**src/rtl/mem_stage.sv**
```systemverilog
// rtl/mem_stage.sv - RV32I memory stage: loads/stores over a req/ack bus, writeback forwarding
module mem_stage #(
   parameter int XLEN    = 32,
   parameter int TIMEOUT = 255
) (
   input  logic            clk,
   input  logic            rst,
   input  logic            in_valid,
   input  logic [XLEN-1:0] pc_in,
   input  logic [XLEN-1:0] instr_in,
   input  logic [XLEN-1:0] data,
   input  logic [XLEN-1:0] store_val,
   output logic            stall,
   output logic            dmem_req,
   output logic            dmem_we,
   output logic [XLEN-1:0] dmem_addr,
   output logic [3:0]      dmem_be,
   output logic [XLEN-1:0] dmem_wdata,
   input  logic [XLEN-1:0] dmem_rdata,
   input  logic            dmem_ack,
   output logic            out_valid,
   output logic [XLEN-1:0] pc_out,
   output logic [XLEN-1:0] instr_out,
   output logic [XLEN-1:0] wb_data,
   output logic [4:0]      wb_rd,
   output logic            wb_en,
   output logic            misalign,
   output logic            bus_err
);

   localparam logic [6:0] OP_LOAD   = 7'b0000011;
   localparam logic [6:0] OP_STORE  = 7'b0100011;
   localparam logic [6:0] OP_BRANCH = 7'b1100011;
   localparam logic [7:0] TMO_LIMIT = 8'(TIMEOUT);

   typedef enum logic {S_IDLE, S_BUSY} state_t;

   state_t          r_state;
   logic [7:0]      r_cnt;
   logic [2:0]      r_f3;
   logic [1:0]      r_off;
   logic            r_is_load;
   logic [4:0]      r_rd;
   logic [XLEN-1:0] r_pc;
   logic [XLEN-1:0] r_instr;
   logic            r_dmem_req;
   logic            r_dmem_we;
   logic [XLEN-1:0] r_dmem_addr;
   logic [3:0]      r_dmem_be;
   logic [XLEN-1:0] r_dmem_wdata;
   logic            r_out_valid;
   logic [XLEN-1:0] r_pc_out;
   logic [XLEN-1:0] r_instr_out;
   logic [XLEN-1:0] r_wb_data;
   logic [4:0]      r_wb_rd;
   logic            r_wb_en;
   logic            r_misalign;
   logic            r_bus_err;

   logic [6:0]      w_opcode;
   logic [2:0]      w_f3;
   logic [4:0]      w_rd;
   logic [1:0]      w_off;
   logic            w_is_load;
   logic            w_is_mem;
   logic            w_aligned;
   logic [3:0]      w_be;
   logic [XLEN-1:0] w_wdata;
   logic [XLEN-1:0] w_lane;
   logic [XLEN-1:0] w_load_val;
   logic [7:0]      w_cnt_next;

   assign w_opcode   = instr_in[6:0];
   assign w_f3       = instr_in[14:12];
   assign w_rd       = instr_in[11:7];
   assign w_off      = data[1:0];
   assign w_is_load  = (w_opcode == OP_LOAD);
   assign w_is_mem   = w_is_load || (w_opcode == OP_STORE);
   assign w_cnt_next = r_cnt + 8'd1;

   // Alignment check from access size and low address bits; reserved sizes count as faults
   always_comb begin
      w_aligned = 1'b0;
      case (w_f3[1:0])
         2'b00:   w_aligned = 1'b1;
         2'b01:   w_aligned = ~w_off[0];
         2'b10:   w_aligned = (w_off == 2'b00) && (w_f3 != 3'b110);
         default: w_aligned = 1'b0;
      endcase
   end

   // Byte enables and lane-replicated store data for the incoming access
   always_comb begin
      w_be    = 4'b1111;
      w_wdata = store_val;
      case (w_f3[1:0])
         2'b00: begin
            w_be    = 4'b0001 << w_off;
            w_wdata = {4{store_val[7:0]}};
         end
         2'b01: begin
            w_be    = 4'b0011 << w_off;
            w_wdata = {2{store_val[15:0]}};
         end
         default: begin
            w_be    = 4'b1111;
            w_wdata = store_val;
         end
      endcase
   end

   // Shift the returned word down to the addressed lane and extend to XLEN
   always_comb begin
      w_lane     = dmem_rdata >> {r_off, 3'b000};
      w_load_val = w_lane;
      case (r_f3)
         3'b000:  w_load_val = {{(XLEN-8){w_lane[7]}}, w_lane[7:0]};
         3'b001:  w_load_val = {{(XLEN-16){w_lane[15]}}, w_lane[15:0]};
         3'b100:  w_load_val = {{(XLEN-8){1'b0}}, w_lane[7:0]};
         3'b101:  w_load_val = {{(XLEN-16){1'b0}}, w_lane[15:0]};
         default: w_load_val = w_lane;
      endcase
   end

   // Stage FSM: accept in IDLE, hold the bus request in BUSY until ack or timeout, then retire
   always_ff @(posedge clk) begin
      if (rst) begin
         r_state      <= S_IDLE;
         r_cnt        <= 8'd0;
         r_f3         <= 3'd0;
         r_off        <= 2'd0;
         r_is_load    <= 1'b0;
         r_rd         <= 5'd0;
         r_pc         <= '0;
         r_instr      <= '0;
         r_dmem_req   <= 1'b0;
         r_dmem_we    <= 1'b0;
         r_dmem_addr  <= '0;
         r_dmem_be    <= 4'd0;
         r_dmem_wdata <= '0;
         r_out_valid  <= 1'b0;
         r_pc_out     <= '0;
         r_instr_out  <= '0;
         r_wb_data    <= '0;
         r_wb_rd      <= 5'd0;
         r_wb_en      <= 1'b0;
         r_misalign   <= 1'b0;
         r_bus_err    <= 1'b0;
      end else begin
         r_out_valid <= 1'b0;
         r_misalign  <= 1'b0;
         r_bus_err   <= 1'b0;
         case (r_state)
            S_IDLE: begin
               if (in_valid) begin
                  r_f3      <= w_f3;
                  r_off     <= w_off;
                  r_is_load <= w_is_load;
                  r_rd      <= w_rd;
                  r_pc      <= pc_in;
                  r_instr   <= instr_in;
                  if (!w_is_mem || !w_aligned) begin
                     // Retire immediately: ALU result, or a faulting access with no bus cycle
                     r_out_valid <= 1'b1;
                     r_pc_out    <= pc_in;
                     r_instr_out <= instr_in;
                     r_wb_data   <= data;
                     r_wb_rd     <= w_rd;
                     r_wb_en     <= !w_is_mem && (w_opcode != OP_BRANCH) && (w_rd != 5'd0);
                     r_misalign  <= w_is_mem;
                  end else begin
                     r_state      <= S_BUSY;
                     r_cnt        <= 8'd0;
                     r_dmem_req   <= 1'b1;
                     r_dmem_we    <= !w_is_load;
                     r_dmem_addr  <= {data[XLEN-1:2], 2'b00};
                     r_dmem_be    <= w_be;
                     r_dmem_wdata <= w_is_load ? '0 : w_wdata;
                  end
               end
            end
            S_BUSY: begin
               if (dmem_ack || (w_cnt_next == TMO_LIMIT)) begin
                  r_state     <= S_IDLE;
                  r_cnt       <= 8'd0;
                  r_dmem_req  <= 1'b0;
                  r_out_valid <= 1'b1;
                  r_pc_out    <= r_pc;
                  r_instr_out <= r_instr;
                  r_wb_rd     <= r_rd;
                  // Ack takes priority over a timeout landing in the same cycle
                  r_wb_data   <= (dmem_ack && r_is_load) ? w_load_val : '0;
                  r_wb_en     <= dmem_ack && r_is_load && (r_rd != 5'd0);
                  r_bus_err   <= !dmem_ack;
               end else begin
                  r_cnt <= w_cnt_next;
               end
            end
            default: r_state <= S_IDLE;
         endcase
      end
   end

   assign stall      = (r_state == S_BUSY);
   assign dmem_req   = r_dmem_req;
   assign dmem_we    = r_dmem_we;
   assign dmem_addr  = r_dmem_addr;
   assign dmem_be    = r_dmem_be;
   assign dmem_wdata = r_dmem_wdata;
   assign out_valid  = r_out_valid;
   assign pc_out     = r_pc_out;
   assign instr_out  = r_instr_out;
   assign wb_data    = r_wb_data;
   assign wb_rd      = r_wb_rd;
   assign wb_en      = r_wb_en;
   assign misalign   = r_misalign;
   assign bus_err    = r_bus_err;

endmodule

```
**config.mk**
```make
export PLATFORM = ihp-sg13g2
export DESIGN_NAME = mem_stage
export DESIGN_NICKNAME = d
export VERILOG_FILES = /design/src/rtl/mem_stage.sv
export SDC_FILE = /design/constraint.sdc
export NUM_CORES = 1
export LEC_CHECK = 0
export BUFFER_PORTS_ARGS = -buffer_cell sg13g2_buf_1
export CORE_MARGIN = 20
export CORE_UTILIZATION = 49
export DETAILED_ROUTE_END_ITERATION = 10
export GPL_TIMING_DRIVEN = 0
export PLACE_DENSITY = 0.74
export RECOVER_POWER = 50
export SLEW_MARGIN = 40
export SYNTH_ARGS = -nofsm -noshare
export SYNTH_HDL_FRONTEND = slang
export SYNTH_SLANG_ARGS = --single-unit
```
**constraint.sdc**
```tcl
create_clock -name clk -period 1.1 [get_ports clk]
set_input_delay 0.055 -clock clk [delete_from_list [all_inputs] [get_ports clk]]
set_output_delay 0.055 -clock clk [all_outputs]
set_load 0.01 [all_outputs]
```
* Word-level counts from Yosys, hierarchy flattened
Cells that the tools add are included.
Word-level totals: flip-flop bits (word level) 257, bits in latches 0, word-level logic and storage cells 110, memories kept 0, output and inout bits 176, bits of input ports 164, bits in read-only memories 0, RAM bits 0
Operators by class: bitwise operators 5, add/sub/neg operators 1, multiply operators 0, reductions and logical operators 24, divide/modulo/power cells 0, equal/unequal tests 14, multiplexer cells 42, shifts and indexed selects 3, magnitude comparators 0
Operators with widths (count):
- $mux 32 | 11
- $pmux 32 s2 | 4
- $pmux 32 s4 | 1
- $shr 32x5->32 | 1
- $mux 8 | 3
- $pmux 8 s2 | 1
- $mux 5 | 3
- $mux 1 | 12
- $pmux 5 s2 | 1
- $reduce_bool 5->1 | 2
- $reduce_and 3->1 | 3
- $add 8x1->8 const B | 1
- $eq 8x8->1 const B | 1
- $pmux 1 s2 | 4
- $pmux 4 s2 | 1
- $eq 7x2->1 const B | 1
- $eq 7x6->1 const B | 1
- $ne 7x7->1 const B | 1
- $eq 3x3->1 const B | 2
- $ne 2x2->1 const B | 3
- $logic_and 1x1->1 | 5
- $not 1->1 | 5
- $logic_not 1->1 | 4
- $logic_not 2->1 | 2
- 13 further kinds | 16

* Depth between registers and ports, before layout
Gate-level depths: netlist of the first run.
word-level depth 8, depth in mapped cells 10, gate-level depth less buffers 5

* Worst setup path after synthesis of the first run
OpenSTA, ideal clock, no wires.
kind reg2reg, start point register r_off[0], end point register r_wb_data[21], in the netlist wb_data[21], path slack -79 ps, stages on the path, launching flop included 8, arrival time 1041 ps, library setup time 138 ps, buffers on the path 2, path through dfrbpq_1 > buf_8 > mux2_2 > nor3_2 > nor4_2 > buf_8 > o21ai_1 > a221oi_1
On the way: word-level cells in the longest chain between the ends 5
RTL lines:
- start, declared | RTL line 41 | logic [1:0] r_off;
- start signal, assigned | RTL line 157 | r_off <= w_off;
- $shr 32x5->32 | RTL line 114 | w_lane = dmem_rdata >> {r_off, 3'b000};
- $pmux 32 s4 | RTL line 116 | case (r_f3)
- $mux 32 | RTL line 192 | r_wb_data <= (dmem_ack && r_is_load) ? w_load_val : '0;
- $mux 32 | RTL line 183 | if (dmem_ack || (w_cnt_next == TMO_LIMIT)) begin
- $pmux 32 s2 | RTL line 153 | case (r_state)
- end signal, assigned | RTL line 167 | r_wb_data <= data;
- end signal, assigned | RTL line 192
- end, declared | RTL line 54 | logic [XLEN-1:0] r_wb_data;
Every way passes these cells. The select of a mux whose other input is x is not followed. A chain may end at the register's enable or synchronous reset.

* Final worst setup path of the first run
start point register r_cnt[5], end point register r_instr_out[25], in the netlist instr_out[25]
On the way: word-level cells in the longest chain between the ends 5
RTL lines:
- start, declared | RTL line 39 | logic [7:0] r_cnt;
- start signal, assigned | RTL line 196 | r_cnt <= w_cnt_next;
- $add 8x1->8 | RTL line 79 | assign w_cnt_next = r_cnt + 8'd1;
- $eq 8x8->1 | RTL line 183
- $logic_or 1x1->1 | RTL line 183
- $ne 2x1->1 (no line)
- $reduce_and 3->1 (no line)
- end signal, assigned | RTL line 166 | r_instr_out <= instr_in;
- end signal, assigned | RTL line 189 | r_instr_out <= r_instr;
- end, declared | RTL line 53 | logic [XLEN-1:0] r_instr_out;
Every way passes these cells.

==> results by group, run 1 <==
CTS
  • Total CTS buffers: 40
  • Deepest clock path buffer count: 3
  • Sink Count: 244
  • CTS tree: done
  • Root buffer cell: buf_8
  • H-tree levels: 3
  • Skew-Pair Late Insertion Delay: 0.30 ns
  • Clock transition at path regs: 0.03 ns

Floorplanning
  • Die W: 258 um
  • Die ar.: 66600 um^2
  • Die height: 258 um
  • Core area: 46000 um^2
  • Cell Rows: 56
  • N_taps: 0
  • I/O Pins: 340
  • Initial Util: 0.506

Critical path
  • Cells along the critical path: nand3_1 > buf_1 > or4_1 > a21oi_2 > buf_8 > buf_16 > buf_8 > buf_8 > nor3_1 > nor3_1
  • CP max FO: 8
  • CP bufs+invs: 5
  • Crit-path most repeated cell: buf_8
  • CP top delay family: simple AND/OR/NAND/NOR gates
  • Max incr delay on CP: 0.19 ns
  • Startpoint class of the critical path: flip-flop
  • Slowest-stage cell, CP: dfrbpq_2
  • CP Class: flip-flop to flip-flop
  • CP Data Required Time: 1.24 ns
  • WP data arrival: 1.58 ns
  • CP endpoint kind: flip-flop

Routing
  • DRT iter0 DRCs: 1526
  • Remaining DRCs: 0
  • Vias: 15.1k
  • Routed Antenna Nets: 0
  • Drt wl/cell: 35.5 um
  • Drt total wl: 83.5 mm
  • DR pass1 iterations: 5
  • Vias per Instance: 6.42

STA
  • Headroom to the max-slew limit: 0.850
  • Hold slack: 0.0433 ns
  • Final Critical Period: 1.43 ns
  • FMAX: 697 MHz
  • Least-Margin Pin Slew: 0.375 ns
  • Worst clock skew: 0.0108 ns
  • Setup TNS: -34.79 ns
  • Final Setup Violations: 227
  • RSZ-0062 raised after global routing: true
  • Final hold violation count: 0
  • Max-fanout violation count: 0
  • Period utilization: 1.30
  • Final WS setup: -0.334 ns
  • Final Max Tran Viols: 0

Cells and area
  • Post-route cell area: 37900 um^2
  • Diodes inserted: 0
  • Fillcell total: 1535
  • Nets@finish: 2515
  • Share of layout cells above drive strength 1: 0.232
  • Area grow syn2layout: 62.8%

Global route
  • Gr usage total: 0.150
  • Largest net degree at the start of global routing: 11
  • Vias in the first global route: 14.2k
  • Global-route wire length before repair: 113 mm
  • Total grt overflow: 0
  • Initial antenna violation count: 0

Power and ir drop
  • VDD IR max: 17200 uV
  • Leakage: 921 nW
  • Power density cells: 599 nW/um^2

Place
  • Final HPWL DP: 56.6 mm
  • Post-DP Area: 28500 um^2
  • # port buffers: 332
  • RD Place Congestion: 0.604

Synth
  • Sequential-to-total area share from yosys stat: 0.513
  • Yosys top cell by area: dfrbpq_1
  • Synth top area cells: dfrbpq_1 51%, nand2_1 7.9%, a21oi_1 6.3%, a221oi_1 6.3%, nor3_1 6.2%
  • Top FF cell, synth: dfrbpq_1
  • Mux share of post-synthesis cell area: 0.0326
  • Number of distinct library cells after synthesis: 34
  • Post-synthesis xor/xnor area fraction: 0
  • Netlist Area Pre-Place: 23300 um^2
  • Compound-Gate Fraction of Synth Area: 0.160
  • Post-synthesis simple-gate area fraction: 0.219
  • Synthesized area per cell: 16.3 um^2
  • Gate Count Post-Synth: 1426
  • Top-count cell post-synth: nand2_1
  • Yosys top cell area share: 0.513
  • Synth Register Bits: 244
  • Synth warn: 1
  • Synth cell count leaders: 253 x nand2_1, 244 x dfrbpq_1, 163 x a21oi_1
  • Main combinational cell family by area after synthesis: simple AND/OR/NAND/NOR gates

Outcome
  • Violated checks: setup timing
  • Outcome: complete, but fails checks

Run
  • Total of max-cap violations: 0

Min path
  • Min-Delay Path Class: input port to flip-flop
[sequential cells by signal, summed over array words and instances, names as in the netlist]
name        count
dmem_wdata     32
instr_out      32
pc_out         32
r_pc           32
wb_data        32
dmem_addr      30
r_instr        26
r_cnt           8
dmem_be         4
r_rd            4
r_f3            2
r_off           2
bus_err         1
dmem_req        1
dmem_we         1
misalign        1
out_valid       1
r_is_load       1
stall           1
wb_en           1
[per-layer routing]
metal,up-vias,wire (um),GRT usage
Metal1,6865,-,-
Metal2,7123,40700,0.379
Metal3,1084,33800,0.222
Metal4,21,8820,0.0170
Metal5,-,188,0.000523
[where the power goes]
part | internal [W] | total [W] | switching (W)
Combinational | 0.00119 | 0.00252 | 0.00132
Clock | 0.00483 | 0.00762 | 0.00279
Sequential | 0.0124 | 0.0126 | 0.000154
[what timing repair did]
item | CTS | global route
hold endpoints to repair | 108 | 0
gates resized for setup | 451 | 274
setup buffers | 69 | 34
hold buffers | 102 | 0
setup endpoints to repair | 243 | 233
pin swaps | 175 | 154
[worst paths after layout]
kind                                startpoint        endpoint  slack (ns)  depth (start not counted)
worst max-delay path                  r_cnt[5]   instr_out[25]       -0.33                         10
worst min register to register  dmem_wdata[18]  dmem_wdata[18]        0.29                          2
worst max register to register        r_cnt[5]   instr_out[25]       -0.33                         10
worst min-delay path             store_val[26]  dmem_wdata[26]        0.04                          5
[metrics by stage]
step / power (W) / util / setup slack [ns] / std cells
after global routing: 0.0232 / 0.824 / -0.387 / 2351
after detailed placement: 0.0143 / 0.619 / -0.934 / 2135
after CTS: 0.0222 / 0.772 / -0.236 / 2327
after global placement: 0.0142 / 0.598 / -0.295 / 2002
final: 0.0227 / 0.824 / -0.334 / 2351
after floorplan: 0.0136 / - / -0.0740 / 1670
[layout by cell type, fill, tap and decap left out, drive strengths merged]
master,netlist,layout
a21o,9,9
a21oi,165,165
a221oi,101,101
a22oi,27,27
and2,17,17
and3,3,3
buf,162,740
dfrbpq,244,244
dlygate4sd3,0,102
inv,35,36
mux2,27,27
mux4,7,7
nand2,253,253
nand2b,22,22
nand3,42,42
nand3b,1,1
nand4,1,1
nor2,24,24
nor2b,75,75
nor3,160,160
nor4,7,7
o21ai,39,39
or2,1,1
or4,2,2
tiehi,1,244
tielo,1,2
[area by class of cell]
class | instances | area, um^2 | area share
Tie cell | 246 | 1790 | 0.0471
Inverter | 35 | 203 | 0.00536
Multi-Input combinational cell | 983 | 11000 | 0.291
Clock buffer | 41 | 1660 | 0.0439
Buffer | 148 | 2470 | 0.0652
Clock inverter | 1 | 10.9 | 0.000287
Sequential cell | 244 | 12000 | 0.316
Timing Repair Buffer | 653 | 8800 | 0.232
[logic make-up after synthesis]
family | count (synthesis)
muxes | 34
DFF | 244
other | 2
AOI/OAI and AO/OA | 341
buffers and inverters | 197
and+or+nand+nor | 608
[tightest hold or removal path, cell delays in order]
cell and delay [ns]:
buf_1 0.05, nand2_1 0.04, o21ai_1 0.06, nand3_1 0.05, a21oi_1 0.05
Power figures use the tool's default switching activity.
==> inputs of run 2 (changes only) <==
--- a/config.mk
+++ b/config.mk
@@ -10,6 +10,7 @@
 export CORE_UTILIZATION = 49
 export DETAILED_ROUTE_END_ITERATION = 10
 export GPL_TIMING_DRIVEN = 0
+export HOLD_SLACK_MARGIN = 0.05
 export PLACE_DENSITY = 0.74
 export RECOVER_POWER = 50
 export SLEW_MARGIN = 40
==> results by group, run 2 (synthesis gave the netlist of run 1 again) <==
Routing
  • Total length of routed Metal4 wires: 9.13 mm (+3.5%)
  • Vias per Instance: 6.45 (+0.43%)
  • Remaining DRCs: 0 (unchanged)
  • Metal3 Wirelength: 34.4 mm (+1.6%)
  • Vias: 15.2k (+0.94%)
  • Drt total wl: 84.4 mm (+1.1%)
  • DR pass1 iterations: 5 (unchanged)
  • Routed Antenna Nets: 0 (unchanged)
  • DRT iter0 DRCs: 1275 (-16%)
  • Drt wl/cell: 35.7 um (+0.60%)
  • Wl on Metal2: 40.7 mm (+0.13%)

Global route
  • Grt Metal2 use: 0.386 (+0.00655)
  • Vias in the first global route: 14.3k (+0.13%)
  • Gr usage total: 0.152 (+0.00168)
  • GR Util Metal4: 0.0167 (-0.000262)
  • GR peak layer: Metal2
  • Metal3 global-route usage: 0.224 (+0.00155)
  • Total grt overflow: 0 (unchanged)
  • Global-route wire length before repair: 114 mm (+0.84%)
  • Initial antenna violation count: 0 (unchanged)
  • Largest net degree at the start of global routing: 11 (unchanged)

STA
  • Period utilization: 1.31 (+0.00579)
  • Worst clock skew: 0.0134 ns (+0.00266 ns)
  • Final hold violation count: 0 (unchanged)
  • FMAX: 694 MHz (-0.44%)
  • Final Critical Period: 1.44 ns (+0.00637 ns)
  • Least-Margin Pin Slew: 0.406 ns (+0.0309 ns)
  • Hold slack: 0.0575 ns (+0.0142 ns)
  • Final Setup Violations: 242 (+6.6%)
  • RSZ-0062 raised after global routing: true
  • Max-fanout violation count: 0 (unchanged)
  • Final Max Tran Viols: 0 (unchanged)
  • Headroom to the max-slew limit: 0.838 (-0.0123)
  • Final WS setup: -0.340 ns (-0.00637 ns)

Critical path
  • CP Class: flip-flop to flip-flop
  • CP max FO: 8 (unchanged)
  • CP endpoint kind: flip-flop
  • Startpoint class of the critical path: flip-flop
  • CP Data Required Time: 1.28 ns (+0.04 ns)
  • R2R setup slack: -0.34 ns (about the same)
  • RR Startpoint: r_cnt[5]
  • Register-to-Register Path Depth: 9 (-1)
  • R2r endpoint: pc_out[11]
  • WP data arrival: 1.62 ns (+0.04 ns)

Min path
  • Worst hold start: store_val[31]
  • WHS Path Cells: 5 (unchanged)
  • Hold EP: dmem_wdata[31]
  • Min-Delay Path Class: input port to flip-flop

CTS
  • Total CTS buffers: 40 (unchanged)
  • Deepest clock path buffer count: 3 (unchanged)
  • H-tree levels: 3 (unchanged)
  • CTS tree: done
  • Root buffer cell: buf_8
  • Skew-Pair Late Insertion Delay: 0.31 ns (about the same)
  • Sink Count: 244 (unchanged)
  • Clock transition at path regs: 0.03 ns (about the same)

Power and ir drop
  • Power density cells: 599 nW/um^2 (about the same)
  • Leakage: 923 nW (+0.15%)
  • Total power: 0.0228 W (+0.14%)
  • VDD IR max: 16700 uV (-2.9%)

Cells and area
  • Cell Count, Final, Fillers Out: 2363 (+0.51%)
  • Area grow syn2layout: 63.0%
  • Most frequent cells in the layout: 476 x buf_1, 244 x tiehi, 237 x dfrbpq_1
  • Commonest non-fill, non-tap cell in the layout: buf_1
  • Seq. cell area: 12000 um^2 (about the same)
  • Share of layout cells above drive strength 1: 0.231 (-0.000756)
  • Nets@finish: 2527 (+0.48%)
  • Diodes inserted: 0 (unchanged)
  • Core Util, Final: 0.825 (+0.00122)
  • Multi-input combinational cell area: 10900 um^2 (-0.92%)
  • Fillcell total: 1519 (-1.0%)

Floorplanning
  • Die ar.: 66600 um^2 (unchanged)
  • Core area: 46000 um^2 (unchanged)
  • Die W: 258 um (unchanged)
  • I/O Pins: 340 (unchanged)
  • N_taps: 0 (unchanged)
  • Die height: 258 um (unchanged)
  • Cell Rows: 56 (unchanged)
  • Initial Util: 0.506 (unchanged)

Outcome
  • Violated checks: setup timing
  • Outcome: complete, but fails checks

Place
  • # port buffers: 332 (unchanged)
  • Final HPWL DP: 56.6 mm (unchanged)
  • Placed Cells: 2135 (unchanged)
  • RD Place Congestion: 0.604 (unchanged)
  • Pre-CTS WS: -0.934 ns (unchanged)

Run
  • Total of max-cap violations: 0 (unchanged)
## run 2: cell types whose count changed in the layout (fill, tap and decap cells not counted), sizes merged
cell,before,now
buf,740,739
dlygate4sd3,102,115
## run 2: critical path, stage by stage (launching register included)
cell      delay, ns
dfrbpq_2       0.19
nand3_1        0.17
nor4_2         0.20
o21ai_1        0.09
buf_4          0.10
buf_16         0.10
buf_8          0.08
buf_8          0.08
a221oi_1       0.19
nor3_1         0.09
## run 2: repair_timing
item	4_1_cts	5_1_grt
setup endpoints to repair	243	234
hold endpoints to repair	194	0
pin swaps	175	174
hold buffers	115	0
resized for setup	451	276
setup buffers	69	35
## run 2: through the flow
step | instance area (um^2) | setup TNS, ns
final | 38000 | -46.45
after CTS | 35800 | -23.08
after global placement | 27500 | -43.08
after detailed placement | 28500 | -135.91
after global routing | 38000 | -54.41
after floorplan | 25100 | -0.737
## run 2: power breakdown
group / switching [W] / internal (W)
sequential: 0.000153 / 0.0124
combinational: 0.00133 / 0.00122
clock: 0.00279 / 0.00483
total: 0.00427 / 0.0185
## run 2: worst max path at each step
stage	startpoint	to	cells past startpoint	slack, ns
2_1_floorplan	r_off[0]	wb_data[21]	7	-0.07
3_3_place_gp	stall	r_rd[2]	7	-0.29
3_5_place_dp	stall	pc_out[27]	13	-0.93
4_1_cts	r_cnt[3]	pc_out[2]	9	-0.24
5_1_grt	r_cnt[5]	pc_out[11]	9	-0.39
6_report	r_cnt[5]	pc_out[11]	9	-0.34
## run 2: metal layers
metal,vias up,part of all wire
Metal5,-,0.0024
Metal4,28,0.11
Metal3,1129,0.41
Metal2,7188,0.48
Metal1,6890,-
## run 2: area by class of cell
cell class | count | area share
Tie cell | 246 | 0.0470
Clock inverter | 1 | 0.000287
Buffer | 148 | 0.0637
Sequential cell | 244 | 0.315
Timing Repair Buffer | 665 | 0.237
Inverter | 35 | 0.00535
Clock buffer | 41 | 0.0438
Multi-Input combinational cell | 983 | 0.287
==> inputs of run 3 (changes only) <==
--- a/config.mk
+++ b/config.mk
@@ -7,11 +7,11 @@
 export LEC_CHECK = 0
 export BUFFER_PORTS_ARGS = -buffer_cell sg13g2_buf_1
 export CORE_MARGIN = 20
-export CORE_UTILIZATION = 49
+export CORE_UTILIZATION = 25
 export DETAILED_ROUTE_END_ITERATION = 10
 export GPL_TIMING_DRIVEN = 0
 export HOLD_SLACK_MARGIN = 0.05
-export PLACE_DENSITY = 0.74
+export PLACE_DENSITY = 0.41
 export RECOVER_POWER = 50
 export SLEW_MARGIN = 40
 export SYNTH_ARGS = -nofsm -noshare
==> results by group, run 3 (synthesis gave the netlist of run 1 again) <==
Floorplanning
  • Die W: 345 um (+34%)
  • N_taps: 0 (unchanged)
  • Cell Rows: 80 (+43%)
  • I/O Pins: 340 (unchanged)
  • Die ar.: 119000 um^2 (+79%)
  • Initial Util: 0.253 (-0.253)
  • Die height: 345 um (+34%)
  • Core area: 92200 um^2 (+100%)

Power and ir drop
  • VDD IR max: 31200 uV (+87%)
  • Power density cells: 619 nW/um^2 (+3.3%)
  • Leakage: 3680 nW (+300%)

Outcome
  • Outcome: complete, but fails checks
  • Violated checks: setup timing

Cells and area
  • Diodes inserted: 0 (unchanged)
  • Area grow syn2layout: 62.8%
  • Post-route cell area: 37900 um^2 (-0.14%)
  • Nets@finish: 2527 (unchanged)
  • Commonest non-fill, non-tap cell in the layout: buf_1
  • Most frequent cells in the layout: 487 x buf_1, 244 x tiehi, 236 x dfrbpq_1
  • Core Util, Final: 0.411 (-0.414)
  • Share of layout cells above drive strength 1: 0.227 (-0.00423)
  • Cell Count, Final, Fillers Out: 2363 (unchanged)

STA
  • Final hold violation count: 0 (unchanged)
  • Worst clock skew: 0.00612 ns (-0.00732 ns)
  • Final WS setup: -0.296 ns (+0.0443 ns)
  • Final Setup Violations: 217 (-10%)
  • Period utilization: 1.27 (-0.0403)
  • Final Max Tran Viols: 0 (unchanged)
  • RSZ-0062 raised after global routing: true
  • Least-Margin Pin Slew: 0.414 ns (+0.00842 ns)
  • FMAX: 716 MHz (+3.2%)
  • Max-fanout violation count: 0 (unchanged)
  • Headroom to the max-slew limit: 0.835 (-0.00336)
  • Final Critical Period: 1.40 ns (-0.0443 ns)
  • Hold slack: 0.0964 ns (+0.0389 ns)

Global route
  • Largest net degree at the start of global routing: 9 (-2)
  • Gr usage total: 0.0919 (-0.0599)
  • Initial antenna violation count: 0 (unchanged)
  • Global-route wire length before repair: 119 mm (+4.6%)
  • Vias in the first global route: 14.3k (+0.084%)
  • Total grt overflow: 0 (unchanged)

Routing
  • DR pass1 iterations: 4 (-1)
  • Vias per Instance: 5.68 (-12%)
  • Wl on Metal2: 42.5 mm (+4.4%)
  • Drt wl/cell: 36.5 um (+2.3%)
  • Total length of routed Metal4 wires: 2.21 mm (-76%)
  • Routed Antenna Nets: 0 (unchanged)
  • Drt total wl: 86.3 mm (+2.3%)
  • DRT iter0 DRCs: 649 (-49%)
  • Metal3 Wirelength: 41.6 mm (+21%)
  • Vias: 13.4k (-12%)
  • Remaining DRCs: 0 (unchanged)

Min path
  • WHS Path Cells: 4 (-1)
  • Hold EP: instr_out[4]
  • Min-Delay Path Class: input port to flip-flop
  • Worst hold start: instr_in[4]

Critical path
  • CP max FO: 8 (unchanged)
  • WP data arrival: 1.54 ns (-0.08 ns)
  • RR Startpoint: r_cnt[5]
  • CP endpoint kind: flip-flop
  • CP Class: flip-flop to flip-flop
  • Register-to-Register Path Depth: 10 (+1)
  • CP Data Required Time: 1.24 ns (-0.04 ns)
  • R2r endpoint: pc_out[27]
  • R2R setup slack: -0.30 ns (+0.04 ns)
  • Crit path launch: r_cnt[5]
  • Startpoint class of the critical path: flip-flop

CTS
  • Deepest clock path buffer count: 3 (unchanged)
  • Clock transition at path regs: 0.03 ns (about the same)
  • Sink Count: 244 (unchanged)
  • Root buffer cell: buf_16
  • Skew-Pair Late Insertion Delay: 0.27 ns (-0.04 ns)
  • Total CTS buffers: 40 (unchanged)
  • CTS tree: done
  • H-tree levels: 3 (unchanged)

Place
  • Placed Cells: 2136 (+0.047%)
  • Post-DP Area: 28500 um^2 (about the same)
  • RD Place Congestion: 0.567 (-6.2%)
  • Final HPWL DP: 68.6 mm (+21%)
  • # port buffers: 332 (unchanged)
  • Pre-CTS WS: -1.01 ns (-0.0810 ns)

Run
  • Total of max-cap violations: 0 (unchanged)
-- run 3: cell types whose count changed in the layout (fill, tap and decap cells not counted), sizes merged --
cell	delta
dlygate4sd3	+3
buf	-3
-- run 3: how the worst max path moves through the flow --
stage	to	slack (ns)	depth (start not counted)
after detailed placement	pc_out[27]	-1.01	13
after CTS	wb_data[31]	-0.34	10
after global routing	instr_out[18]	-0.40	9
after floorplan	wb_data[21]	-0.07	7
final	pc_out[27]	-0.30	10
after global placement	r_off[0]	-0.43	7
-- run 3: area by class of cell --
type	instances	area, um^2
Buffer	148	2490
Clock buffer	41	1860
Clock inverter	1	10.9
Fill cell	5741	54300
Inverter	35	196
Multi-Input combinational cell	983	10900
Sequential cell	244	12000
Tie cell	246	1790
Timing Repair Buffer	665	8670
-- run 3: layer usage --
layer / track usage / vias up / share of wire
Metal1: - / 6900 / -
Metal2: 0.207 / 6273 / 0.49
Metal3: 0.162 / 250 / 0.48
Metal4: 0.00245 / 2 / 0.026
Metal5: 0 / - / 0.000070
-- run 3: worst max-delay path: stages (launching register included) --
cell and delay (ns):
dfrbpq_2 0.19, nand3_1 0.14, nor4_2 0.16, o21ai_1 0.09
buf_4 0.11, buf_16 0.09, buf_8 0.08, buf_16 0.07
buf_16 0.08, a221oi_1 0.19, nor3_2 0.06
-- run 3: what timing repair did --
| action | CTS | global route |
|---|---|---|
| setup endpoints to repair | 243 | 231 |
| pin swaps | 117 | 138 |
| gates resized for setup | 436 | 272 |
| setup buffers | 55 | 33 |
| hold buffers | 117 | 1 |
| hold endpoints to repair | 193 | 1 |
-- run 3: metrics by stage --
stage	total power, W	TNS (ns)
floorplan	0.0136	-0.737
global placement	0.0143	-64.88
detailed placement	0.0144	-152.45
CTS	0.0234	-34.39
global route	0.0242	-54.28
finish	0.0235	-33.64
-- run 3: power by group --
| group | internal, W | switching (W) | total, W |
|---|---|---|---|
| combinational | 0.00119 | 0.00128 | 0.00248 |
| clock | 0.00544 | 0.00300 | 0.00844 |
| sequential | 0.0124 | 0.000134 | 0.0126 |
